### config.mk
export PLATFORM = ihp-sg13g2
export DESIGN_NAME = pipelined_adder_nbit
export DESIGN_NICKNAME = d
export VERILOG_FILES = /design/src/rtl/adder_seg.sv /design/src/rtl/pipelined_adder_nbit.sv
export SDC_FILE = /design/constraint.sdc
export NUM_CORES = 1
export LEC_CHECK = 0
export BUFFER_PORTS_ARGS = -buffer_cell sg13g2_buf_2
export CAP_MARGIN = 0
export CORE_UTILIZATION = 62
export DETAILED_ROUTE_END_ITERATION = 10
export PLACE_DENSITY = 0.93
export SLEW_MARGIN = 10
export SYNTH_ARGS = -nofsm -noshare
export SYNTH_HDL_FRONTEND = slang
export SYNTH_SLANG_ARGS = --single-unit
### constraint.sdc
create_clock -name clk -period 1.5 [get_ports clk]
set_input_delay 0.225 -clock clk [delete_from_list [all_inputs] [get_ports clk]]
set_output_delay 0.225 -clock clk [all_outputs]
set_load 0.01 [all_outputs]
### src/rtl/adder_seg.sv
// One SEG-bit slice of the pipelined adder: plain combinational ripple-carry.
// Exposes the carry into its top bit so the last slice can flag signed overflow.
module adder_seg #(
  parameter int SEG = 4
) (
  input  logic [SEG-1:0] a_i,
  input  logic [SEG-1:0] b_i,
  input  logic           ci_i,
  output logic [SEG-1:0] s_o,
  output logic           co_o,
  output logic           cm_o
);

  logic [SEG:0] c;

  always_comb begin
    c      = '0;
    s_o    = '0;
    c[0]   = ci_i;
    for (int i = 0; i < SEG; i++) begin
      s_o[i]   = a_i[i] ^ b_i[i] ^ c[i];
      c[i+1]   = (a_i[i] & b_i[i]) | (c[i] & (a_i[i] ^ b_i[i]));
    end
  end

  assign co_o = c[SEG];
  assign cm_o = c[SEG-1];

endmodule

### src/rtl/pipelined_adder_nbit.sv
// Pipelined WIDTH-bit add/subtract, one SEG-bit slice per stage, with a single
// global advance shared by every stage (no bubble collapsing).
module pipelined_adder_nbit #(
  parameter int WIDTH = 16,
  parameter int SEG   = 4
) (
  input  logic             clk,
  input  logic             rst_n,
  input  logic             in_valid,
  output logic             in_ready,
  input  logic [WIDTH-1:0] a,
  input  logic [WIDTH-1:0] b,
  input  logic             cin,
  input  logic             sub,
  output logic             out_valid,
  input  logic             out_ready,
  output logic [WIDTH-1:0] sum,
  output logic             cout,
  output logic             ovf
);

  localparam int STAGES = WIDTH / SEG;

  logic              adv;
  logic              fire;
  logic [WIDTH-1:0]  b_eff;
  logic              c0;
  logic [STAGES-1:0] vld_pipe_q;
  logic              ovf_q;

  assign adv      = !out_valid || out_ready;
  assign in_ready = adv;
  assign fire     = in_valid && adv;
  // Subtraction is A + ~B + 1; cin is ignored in that mode.
  assign b_eff    = sub ? ~b : b;
  assign c0       = sub | cin;

  always_ff @(posedge clk or negedge rst_n) begin
    if (!rst_n)   vld_pipe_q <= '0;
    else if (adv) vld_pipe_q <= (vld_pipe_q << 1) | STAGES'(fire);
  end

  for (genvar k = 0; k < STAGES; k++) begin : g_stg
    localparam int HI = WIDTH - (k + 1) * SEG;  // operand bits not yet added
    localparam int LO = (k + 1) * SEG;          // sum bits done after this stage

    logic [HI+SEG-1:0] a_src, b_src;
    logic              c_src, co, cm;
    logic [SEG-1:0]    s_seg;
    logic [LO-1:0]     s_d, s_q;
    logic              c_q;

    if (k == 0) begin : g_in
      assign a_src = a;
      assign b_src = b_eff;
      assign c_src = c0;
      assign s_d   = s_seg;
    end else begin : g_mid
      assign a_src = g_stg[k-1].g_fwd.a_q;
      assign b_src = g_stg[k-1].g_fwd.b_q;
      assign c_src = g_stg[k-1].c_q;
      assign s_d   = {s_seg, g_stg[k-1].s_q};
    end

    adder_seg #(.SEG(SEG)) u_seg (
      .a_i  (a_src[SEG-1:0]),
      .b_i  (b_src[SEG-1:0]),
      .ci_i (c_src),
      .s_o  (s_seg),
      .co_o (co),
      .cm_o (cm)
    );

    always_ff @(posedge clk or negedge rst_n) begin
      if (!rst_n) begin
        s_q <= '0;
        c_q <= 1'b0;
      end else if (adv) begin
        s_q <= s_d;
        c_q <= co;
      end
    end

    if (k < STAGES - 1) begin : g_fwd
      logic [HI-1:0] a_q, b_q;
      logic          unused_cm;
      assign unused_cm = cm;

      always_ff @(posedge clk or negedge rst_n) begin
        if (!rst_n) begin
          a_q <= '0;
          b_q <= '0;
        end else if (adv) begin
          a_q <= a_src[HI+SEG-1:SEG];
          b_q <= b_src[HI+SEG-1:SEG];
        end
      end
    end else begin : g_out
      always_ff @(posedge clk or negedge rst_n) begin
        if (!rst_n)   ovf_q <= 1'b0;
        else if (adv) ovf_q <= cm ^ co;
      end
    end
  end

  assign out_valid = vld_pipe_q[STAGES-1];
  assign sum       = g_stg[STAGES-1].s_q;
  assign cout      = g_stg[STAGES-1].c_q;
  assign ovf       = ovf_q;

endmodule

==> results of run 1 <==
-- area by class of cell --
type / instances / area, µm² / share of cell area, %
Clock buffer: 17 / 392 / 4.14
Clock inverter: 15 / 81.6 / 0.862
Inverter: 7 / 39.9 / 0.421
Multi-Input combinational cell: 274 / 3300 / 34.9
Sequential cell: 97 / 4750 / 50.2
Timing Repair Buffer: 106 / 902 / 9.52
-- final timing paths --
path,cells past startpoint,from,slack [ns],end
setup / recovery,4,vld_pipe_q[3]$_DFFE_PN0P_,0.17,in_ready
hold / removal,2,a[4],0.08,g_stg[0].g_fwd.a_q[0]$_DFFE_PN0P_
setup reg to reg,4,vld_pipe_q[3]$_DFFE_PN0P_,0.37,g_stg[2].g_fwd.b_q[1]$_DFFE_PN0P_
hold reg to reg,2,g_stg[0].g_fwd.b_q[8]$_DFFE_PN0P_,0.28,g_stg[0].g_fwd.b_q[8]$_DFFE_PN0P_
max in group asynchronous,3,rst_n,0.88,g_stg[1].g_fwd.b_q[5]$_DFFE_PN0P_
min in group asynchronous,2,rst_n,0.22,g_stg[0].g_fwd.b_q[3]$_DFFE_PN0P_
-- sequential cells by signal, summed over array words and instances, names as in the netlist --
name             count
g_stg.c_q            3
g_stg.g_fwd.a_q     24
vld_pipe_q           4
g_stg.g_fwd.b_q     24
ovf                  1
g_stg.s_q           24
sum                 16
cout                 1
-- critical path: stages (launching register included) --
cell,delay [ns]
dfrbpq_1,0.22
nor2b_2,0.21
inv_1,0.10
buf_2,0.14
buf_2,0.10
-- timing repair --
| action | in CTS | in global routing |
|---|---|---|
| setup endpoints to repair | 0 | 1 |
| setup buffers | 0 | 0 |
| resized for setup | 0 | 1 |
-- synthesized netlist by cell type (7+ instances only) --
cell,n,area [µm²]
nor2_1,15,109
mux2_1,65,1180
nand3_1,10,90.7
or2_1,7,63.5
nand2_1,39,283
nand2b_1,7,63.5
nand4_1,9,98.0
buf_2,13,118
dfrbpq_1,97,4750
a21oi_1,11,99.8
xor2_1,10,145
o21ai_1,39,354
xnor2_1,33,479
-- cells by family after synthesis --
family,count (synthesis)
and+or+nand+nor,105
DFF,97
xor gates and xnor gates,43
AOI/OAI and AO/OA,61
muxes,65
buffers and inverters,29
-- metal layers --
layer,GRT usage (%),wire (µm),vias to the layer above
Metal2,22.6,7510,1460
Metal1,-,-,1679
Metal4,0,320,0
Metal5,0,0,-
Metal3,11.3,5120,64
-- power groups by stage --
stage	Combinational, W	Clock [W]	Sequential (W)
2_1_floorplan	0.00169	0	0.00546
3_3_place_gp	0.00221	0	0.00553
3_5_place_dp	0.00232	0	0.00559
4_1_cts	0.00235	0.00150	0.00557
5_1_grt	0.00258	0.00161	0.00567
6_report	0.00235	0.00147	0.00555
-- placed cells by master, fill, tap and decap left out, drive strengths merged --
master and instances:
nand4 9, buf 123, and3 2, and2 3, nor2 15, nand3 10, or3 1, o21ai 39
a22oi 3, nor2b 6, or2 7, dfrbpq 97, mux2 65, a21o 5, and4 1, xnor2 33
nand2 39, nor4 1, a21oi 11, a221oi 3, inv 22, nand2b 7, nor3 4, xor2 10
-- through the flow --
stage | instances | worst slack (ns) | area [µm²] | hold slack, ns
6_report | 516 | 0.169 | 9470 | 0.0801
4_1_cts | 516 | 0.0254 | 9470 | 0.0566
5_1_grt | 516 | 0.0510 | 9470 | 0.0380
3_3_place_gp | 484 | 0.308 | 8990 | 0.271
2_1_floorplan | 400 | 0.502 | 8350 | 0.262
3_5_place_dp | 484 | 0.240 | 8990 | 0.276
==> flow_metrics.tcl, run 1 <==
set metrics [dict create \
    status "finished with violations" \
    violations "fanout limit" \
    cap_violations 0 \
    htreeDepth 4 \
    power_w 0.00937 \
    postLayoutCoreUtil_pct 72.2 \
    dieArea_mm2 0.0228 \
    fin_tns_setup_ns 0 \
    grt_max_degree 17 \
    grt_pass1_vias 3224 \
    synthFlopType "dfrbpq_1" \
    rsz0062_at_grt "false" \
    synth-simple-area-share_pct 10.8 \
    cts_root_buf "buf_4" \
    finalSetupViolations 0 \
    tightest_slew_ns 0.271 \
    io_buffer_count 57 \
    p_comb_share_pct 25.0 \
    max-slew-margin-rel_pct 89.2 \
    slew_violations 0 \
    track_usage_pct 8.14 \
    ir_worst_vdd_v 0.0256 \
    crit_arrival_ns 1.11 \
    clock_path_buffers 2 \
    max_freq_mhz 751 \
    min_path_type "in -> reg" \
    cts_made_buffers 17 \
    dpl.hpwl_um 9980 \
    first_pass_iters 4 \
    path_max_fanout 8 \
    drtAntennaViolNets 0 \
    antenna_found_initial 0 \
    drc 0 \
    clkTransAtPathRegs_ns 0.04 \
    syn-cell-area_mm2 0.00835 \
    intPower_w 0.00718 \
    ios 58 \
    pwr-share-seq_pct 59.3 \
    syn_nets 438 \
    die-width_um 151 \
    min_period_over_period_pct 88.7 \
    worstSetupPathType "reg -> out" \
    end_kind "output pin" \
    skew_ns 0.00642 \
    switching_share_pct 23.3 \
    powerDensity_mw_per_mm2 989 \
    synth.area.mux_share_pct 14.1 \
    synth_comb_area_leader "multiplexers" \
    core_area_mm2 0.0131 \
    num_vias 3203 \
    tap_cells 0 \
    hold_violations 0 \
    p_sw_w 0.00218 \
    synth_xor_area_share_pct 7.48 \
    fin_crit_ns 1.33 \
    yosysSeqAreaShare_pct 56.9 \
    clock_sink_count 97 \
    clk_latency_ns 0.34 \
    synth_compound_area_share_pct 7.11 \
    wl_per_cell_um 25.1 \
    ys_ff_latch 97 \
    setup.worst_path.start_class "flip-flop" \
    dr.first_iter.drc_count 207 \
    ys_types 29 \
    drive_above_1_share_pct 16.7 \
    grt-ovfl-total 0 \
    die_y_um 151 \
    drt_wl_total_um 13000 \
    row_count 30 \
    nets 541 \
    routabilityCongestion 0.494 \
    yosys_warnings 1 \
    start_util_pct 63.6 \
    area_growth_pct 13.5 \
    n_antenna_cell 0 \
    cp.required_ns 1.27 \
    synth_cells 400 \
    grt_pass1_wl_um 21000 \
    cts_hold_buf 0 \
    cts_tree "built" \
    pwr-share-clk_pct 15.7 \
    drv_fanout 1 \
    post_drt_via_cell_ratio 6.21 \
    syn_area_per_cell_um2 20.9 \
    leakage_nw 298 \
    fillCellCount 550 \
]
No activity file was read; power rests on OpenSTA's default activity.
==> inputs of run 2 (changes only) <==
--- a/config.mk
+++ b/config.mk
@@ -7,6 +7,8 @@
 export LEC_CHECK = 0
 export BUFFER_PORTS_ARGS = -buffer_cell sg13g2_buf_2
 export CAP_MARGIN = 0
+export CORE_ASPECT_RATIO = 0.8
+export CORE_MARGIN = 20
 export CORE_UTILIZATION = 62
 export DETAILED_ROUTE_END_ITERATION = 10
 export PLACE_DENSITY = 0.93
==> constraint.sdc (replaced) <==
create_clock -name clk -period 1.5 [get_ports clk]
set_input_delay 0.225 -clock clk [delete_from_list [all_inputs] [get_ports clk]]
set_output_delay 0.225 -clock clk [all_outputs]
set_load 0.005 [all_outputs]
==> run 2 against run 1 <==
  * The run still ends with fanout limit unresolved
  * Critical path depth unchanged
  * Combinational power about the same
  * Fmax increased by 0.49%
  * Global-route usage decreased by 0.32 points
  * Largest cell class unchanged
==> flow_metrics.tcl, run 2 (synthesis gave the netlist of run 1 again) <==
set metrics [dict create \
    intPower_w 0.00718 \
    rsz0062_at_grt "false" \
    routabilityCongestion 0.503 \
    cts_tree "built" \
    drt_wl_total_um 13500 \
    status "finished with violations" \
    fin_crit_ns 1.32 \
    min_path_type "in -> reg" \
    min_period_over_period_pct 88.3 \
    clock_sink_count 97 \
    worstSetupPathType "reg -> out" \
    crit_family "buffers and inverters" \
    max-slew-margin-rel_pct 87.6 \
    grt_max_degree 17 \
    p_sw_w 0.00216 \
    dpl.hpwl_um 9900 \
    cts_made_buffers 17 \
    n_antenna_cell 0 \
    cp_slowest_cell "dfrbpq_1" \
    grt_pass1_vias 3406 \
    die-width_um 170 \
    drv_fanout 1 \
    path_cells "nor2b_2 > inv_2 > buf_1 > buf_2" \
    num_vias 3243 \
    final_cell_mix "97 x dfrbpq_1, 65 x mux2_1, 59 x buf_2, 46 x buf_1" \
    finalSetupViolations 0 \
    leakage_nw 271 \
    pwr-share-clk_pct 15.8 \
    crit_arrival_ns 1.10 \
    critPathMaxStageDelay_ns 0.23 \
    violations "fanout limit" \
    tap_cells 0 \
    drive_above_1_share_pct 16.2 \
    grt_pass1_wl_um 21600 \
    p_comb_share_pct 24.9 \
    first_pass_iters 4 \
    max_freq_mhz 755 \
    track_usage_pct 7.82 \
    nets 543 \
    switching_share_pct 23.1 \
    drc 0 \
    start_util_pct 65.8 \
    wl_metal4_um 266 \
    end_kind "output pin" \
    clk_latency_ns 0.34 \
    cts_root_buf "buf_4" \
    ios 58 \
    drtAntennaViolNets 0 \
    place_ws_ns 0.245 \
    tightest_slew_ns 0.312 \
    wl_per_cell_um 26.1 \
    setup_ws_ns 0.175 \
    hold_violations 0 \
    fin_tns_setup_ns 0 \
    htreeDepth 4 \
    path_max_fanout 7 \
    antenna_found_initial 0 \
    wl_metal2_um 7750 \
    row_count 26 \
    pwr-share-seq_pct 59.3 \
    dieArea_mm2 0.0244 \
    cap_violations 0 \
    largestRegisters "g_stg.g_fwd.a_q (24), g_stg.g_fwd.b_q (24), g_stg.s_q (24)" \
    wl_metal3_um 5520 \
    skew_ns 0.00341 \
    clock_path_buffers 2 \
    final_common_cell "dfrbpq_1" \
    clkTransAtPathRegs_ns 0.04 \
    setup.worst_path.start_class "flip-flop" \
    r2r_slack_ns 0.23 \
    post_drt_via_cell_ratio 6.26 \
    slew_violations 0 \
    core_area_mm2 0.0127 \
    area_growth_pct 13.7 \
    ir_worst_vdd_v 0.00909 \
    critPathBufInv 3 \
    powerDensity_mw_per_mm2 984 \
    grt-ovfl-total 0 \
    cp.required_ns 1.27 \
    io_buffer_count 57 \
    dr.first_iter.drc_count 158 \
    die_y_um 144 \
]
-- run 2: cell types whose count changed in the layout (fill, tap and decap cells not counted) --
| cell | previous run | this run |
|---|---|---|
| buf_1 | 41 | 46 |
| buf_2 | 64 | 59 |
| buf_4 | 1 | 3 |
| inv_1 | 21 | 20 |
| inv_2 | 1 | 2 |
-- run 2: what timing repair did --
| item | 4_1_cts | 5_1_grt |
|---|---|---|
| hold buffers | 0 | 0 |
| setup endpoints to repair | 1 | 1 |
| setup buffers | 0 | 1 |
| gates resized for setup | 1 | 1 |
-- run 2: worst paths after layout --
path,startpoint,end,cells after the start
worst max-delay path,vld_pipe_q[3]$_DFFE_PN0P_,in_ready,4
worst min-delay path,a[4],g_stg[0].g_fwd.a_q[0]$_DFFE_PN0P_,2
worst max register to register,vld_pipe_q[3]$_DFFE_PN0P_,g_stg[0].g_fwd.b_q[9]$_DFFE_PN0P_,7
worst min register to register,g_stg[0].g_fwd.b_q[11]$_DFFE_PN0P_,g_stg[0].g_fwd.b_q[11]$_DFFE_PN0P_,2
max in group asynchronous,rst_n,sum[10]$_DFFE_PN0P_,3
min in group asynchronous,rst_n,g_stg[1].s_q[7]$_DFFE_PN0P_,1
-- run 2: layer usage --
metal | track usage [%] | vias to the layer above | share of wire, %
Metal1 | - | 1687 | -
Metal4 | 0.0195 | 6 | 2.0
Metal3 | 11.2 | 72 | 41
Metal2 | 21.5 | 1478 | 57
Metal5 | 0 | - | 0.066
-- run 2: metrics by stage --
| stage | total power (W) | util, % | area [µm²] | hold WS [ns] | std cells |
|---|---|---|---|---|---|
| after floorplan | 0.00710 | - | 8350 | 0.262 | 400 |
| after global placement | 0.00769 | 71.0 | 9010 | 0.272 | 485 |
| after detailed placement | 0.00784 | 71.0 | 9010 | 0.275 | 485 |
| after CTS | 0.00938 | 74.7 | 9480 | 0.0599 | 517 |
| after global routing | 0.00976 | 74.8 | 9490 | 0.0498 | 518 |
| final | 0.00934 | 74.8 | 9490 | 0.0753 | 518 |
-- run 2: cell type report --
| type | instances | area (µm²) |
|---|---|---|
| Inverter | 7 | 41.7 |
| Timing Repair Buffer | 108 | 922 |
| Clock buffer | 17 | 392 |
| Multi-Input combinational cell | 274 | 3300 |
| Sequential cell | 97 | 4750 |
| Fill cell | 511 | 3200 |
| Clock inverter | 15 | 81.6 |
-- run 2: worst reg2reg max path: stages, from the launching register on --
cell	delay [ns]
dfrbpq_1	0.23
nor2b_2	0.17
buf_1	0.13
buf_1	0.14
buf_1	0.18
buf_1	0.16
nand2_1	0.08
o21ai_1	0.04
-- run 2: power groups by stage --
stage / Sequential, W / Clock [W] / Combinational [W]
2_1_floorplan: 0.00541 / 0 / 0.00169
3_3_place_gp: 0.00552 / 0 / 0.00217
3_5_place_dp: 0.00556 / 0 / 0.00228
4_1_cts: 0.00555 / 0.00150 / 0.00233
5_1_grt: 0.00563 / 0.00158 / 0.00255
6_report: 0.00554 / 0.00148 / 0.00232
==> inputs of run 3 (changes only) <==
--- a/config.mk
+++ b/config.mk
@@ -7,7 +7,6 @@
 export LEC_CHECK = 0
 export BUFFER_PORTS_ARGS = -buffer_cell sg13g2_buf_2
 export CAP_MARGIN = 0
-export CORE_ASPECT_RATIO = 0.8
 export CORE_MARGIN = 20
 export CORE_UTILIZATION = 62
 export DETAILED_ROUTE_END_ITERATION = 10
==> run 3 against run 2 <==
  * Power hardly changed
  * The flow still finishes with violations (fanout limit)
  * Cell count stayed put
  * Clock power hardly changed
==> flow_metrics.tcl, run 3 (synthesis gave the netlist of run 1 again) <==
set metrics [dict create \
    status "finished with violations" \
    violations "fanout limit" \
    final_common_cell "dfrbpq_1" \
    max-slew-margin-rel_pct 88.9 \
    fin_crit_ns 1.36 \
    start_util_pct 65.8 \
    clkTransAtPathRegs_ns 0.03 \
    n_antenna_cell 0 \
    clock_path_buffers 2 \
    cap_violations 0 \
    nets 543 \
    grt-ovfl-total 0 \
    skew_ns 0.00283 \
    dieArea_mm2 0.0243 \
    row_count 29 \
    grt_pass1_vias 3384 \
    setup.worst_path.start_class "flip-flop" \
    max_freq_mhz 738 \
    grt_pass1_wl_um 21500 \
    routabilityCongestion 0.514 \
    min_path_type "in -> reg" \
    drive_above_1_share_pct 16.0 \
    slew_violations 0 \
    tap_cells 0 \
    drc 0 \
    grt_max_degree 17 \
    die_y_um 156 \
    stdcell_count 518 \
    multiInputGateArea_mm2 0.00330 \
    drt_wl_total_um 13400 \
    largestRegisters "g_stg.g_fwd.a_q (24), g_stg.g_fwd.b_q (24), g_stg.s_q (24)" \
    post_drt_via_cell_ratio 6.24 \
    wl_per_cell_um 25.9 \
    cp.required_ns 1.27 \
    drtAntennaViolNets 0 \
    powerDensity_mw_per_mm2 986 \
    r2r_slack_ns 0.27 \
    antenna_found_initial 0 \
    leakage_nw 273 \
    core_area_mm2 0.0127 \
    cts_root_buf "buf_4" \
    end_kind "output pin" \
    area_growth_pct 13.4 \
    cts_tree "built" \
    min_period_over_period_pct 90.4 \
    io_buffer_count 57 \
    dr.first_iter.drc_count 177 \
    clock_sink_count 97 \
    finalSetupViolations 0 \
    fin_tns_setup_ns 0 \
    crit_start "vld_pipe_q[3]$_DFFE_PN0P_" \
    die-width_um 156 \
    ios 58 \
    worstSetupPathType "reg -> out" \
    drv_fanout 1 \
    htreeDepth 4 \
    cts_made_buffers 17 \
    crit_arrival_ns 1.13 \
    min_from "a[6]" \
    worstHoldPathCells 2 \
    path_max_fanout 8 \
    ff2ff_path_depth 6 \
    num_vias 3231 \
    ff_latch_area_mm2 0.00475 \
    dp_cells 486 \
    fillCellCount 490 \
    dpl.hpwl_um 10300 \
    timing.rr.start "vld_pipe_q[3]$_DFFE_PN0P_" \
    hold_violations 0 \
    final_cell_mix "97 x dfrbpq_1, 65 x mux2_1, 61 x buf_2, 47 x buf_1" \
    ir_worst_vdd_v 0.0171 \
    first_pass_iters 4 \
    clk_latency_ns 0.33 \
    track_usage_pct 7.81 \
    tightest_slew_ns 0.278 \
    rsz0062_at_grt "false" \
]
## run 3: changes by cell type in the layout (fill, tap and decap cells not counted)
cell	change
buf_8	-1
buf_2	+2
buf_1	+1
buf_4	-2
## run 3: what timing repair did
item,4_1_cts,5_1_grt
gates resized for setup,1,1
setup endpoints to repair,1,1
setup buffers,0,0
hold buffers,0,0
endpoints found under the hold margin,0,0
## run 3: report_power, final
group / total, W / internal [W] / switching [W]
registers: 0.00555 / 0.00504 / 0.000516
logic: 0.00231 / 0.00129 / 0.00102
clock network: 0.00147 / 0.000835 / 0.000637
total: 0.00934 / 0.00716 / 0.00217
## run 3: critical path, cell delays in order (launching register included)
cell      delay, ns
dfrbpq_1       0.23
nor2b_2        0.19
inv_2          0.11
buf_1          0.16
buf_2          0.11
## run 3: final cells by class
| class | instances | area share (%) |
|---|---|---|
| Timing Repair Buffer | 108 | 9.45 |
| Clock buffer | 17 | 4.14 |
| Clock inverter | 15 | 0.863 |
| Multi-Input combinational cell | 274 | 34.9 |
| Inverter | 7 | 0.441 |
| Sequential cell | 97 | 50.2 |
## run 3: final timing paths
| path | end |
|---|---|
| max in group asynchronous | vld_pipe_q[2]$_DFFE_PN0P_ |
| min in group asynchronous | g_stg[1].s_q[7]$_DFFE_PN0P_ |
| min | g_stg[0].g_fwd.a_q[2]$_DFFE_PN0P_ |
| max | in_ready |
| max reg2reg | sum[15]$_DFFE_PN0P_ |
| min reg2reg | ovf$_DFFE_PN0P_ |
## run 3: layer usage
| metal | wire length [µm] | global-route usage [%] | part of all wire (%) | vias to the layer above |
|---|---|---|---|---|
| Metal2 | 7650 | 21.5 | 57 | 1453 |
| Metal1 | - | - | - | 1682 |
| Metal3 | 5280 | 10.9 | 39 | 96 |
| Metal5 | 0 | 0 | 0 | - |
| Metal4 | 508 | 0.114 | 3.8 | 0 |
## run 3: per-stage QoR
step	setup WS (ns)	instance area (µm²)	total power (W)	hold WS, ns	utilization (%)
6_report	0.145	9470	0.00934	0.0809	74.6
5_1_grt	0.0417	9470	0.00977	0.0451	74.6
4_1_cts	0.0395	9460	0.00937	0.0611	74.6
3_5_place_dp	0.275	8990	0.00785	0.276	70.9
3_3_place_gp	0.347	8990	0.00768	0.270	70.9
2_1_floorplan	0.502	8350	0.00710	0.262	-
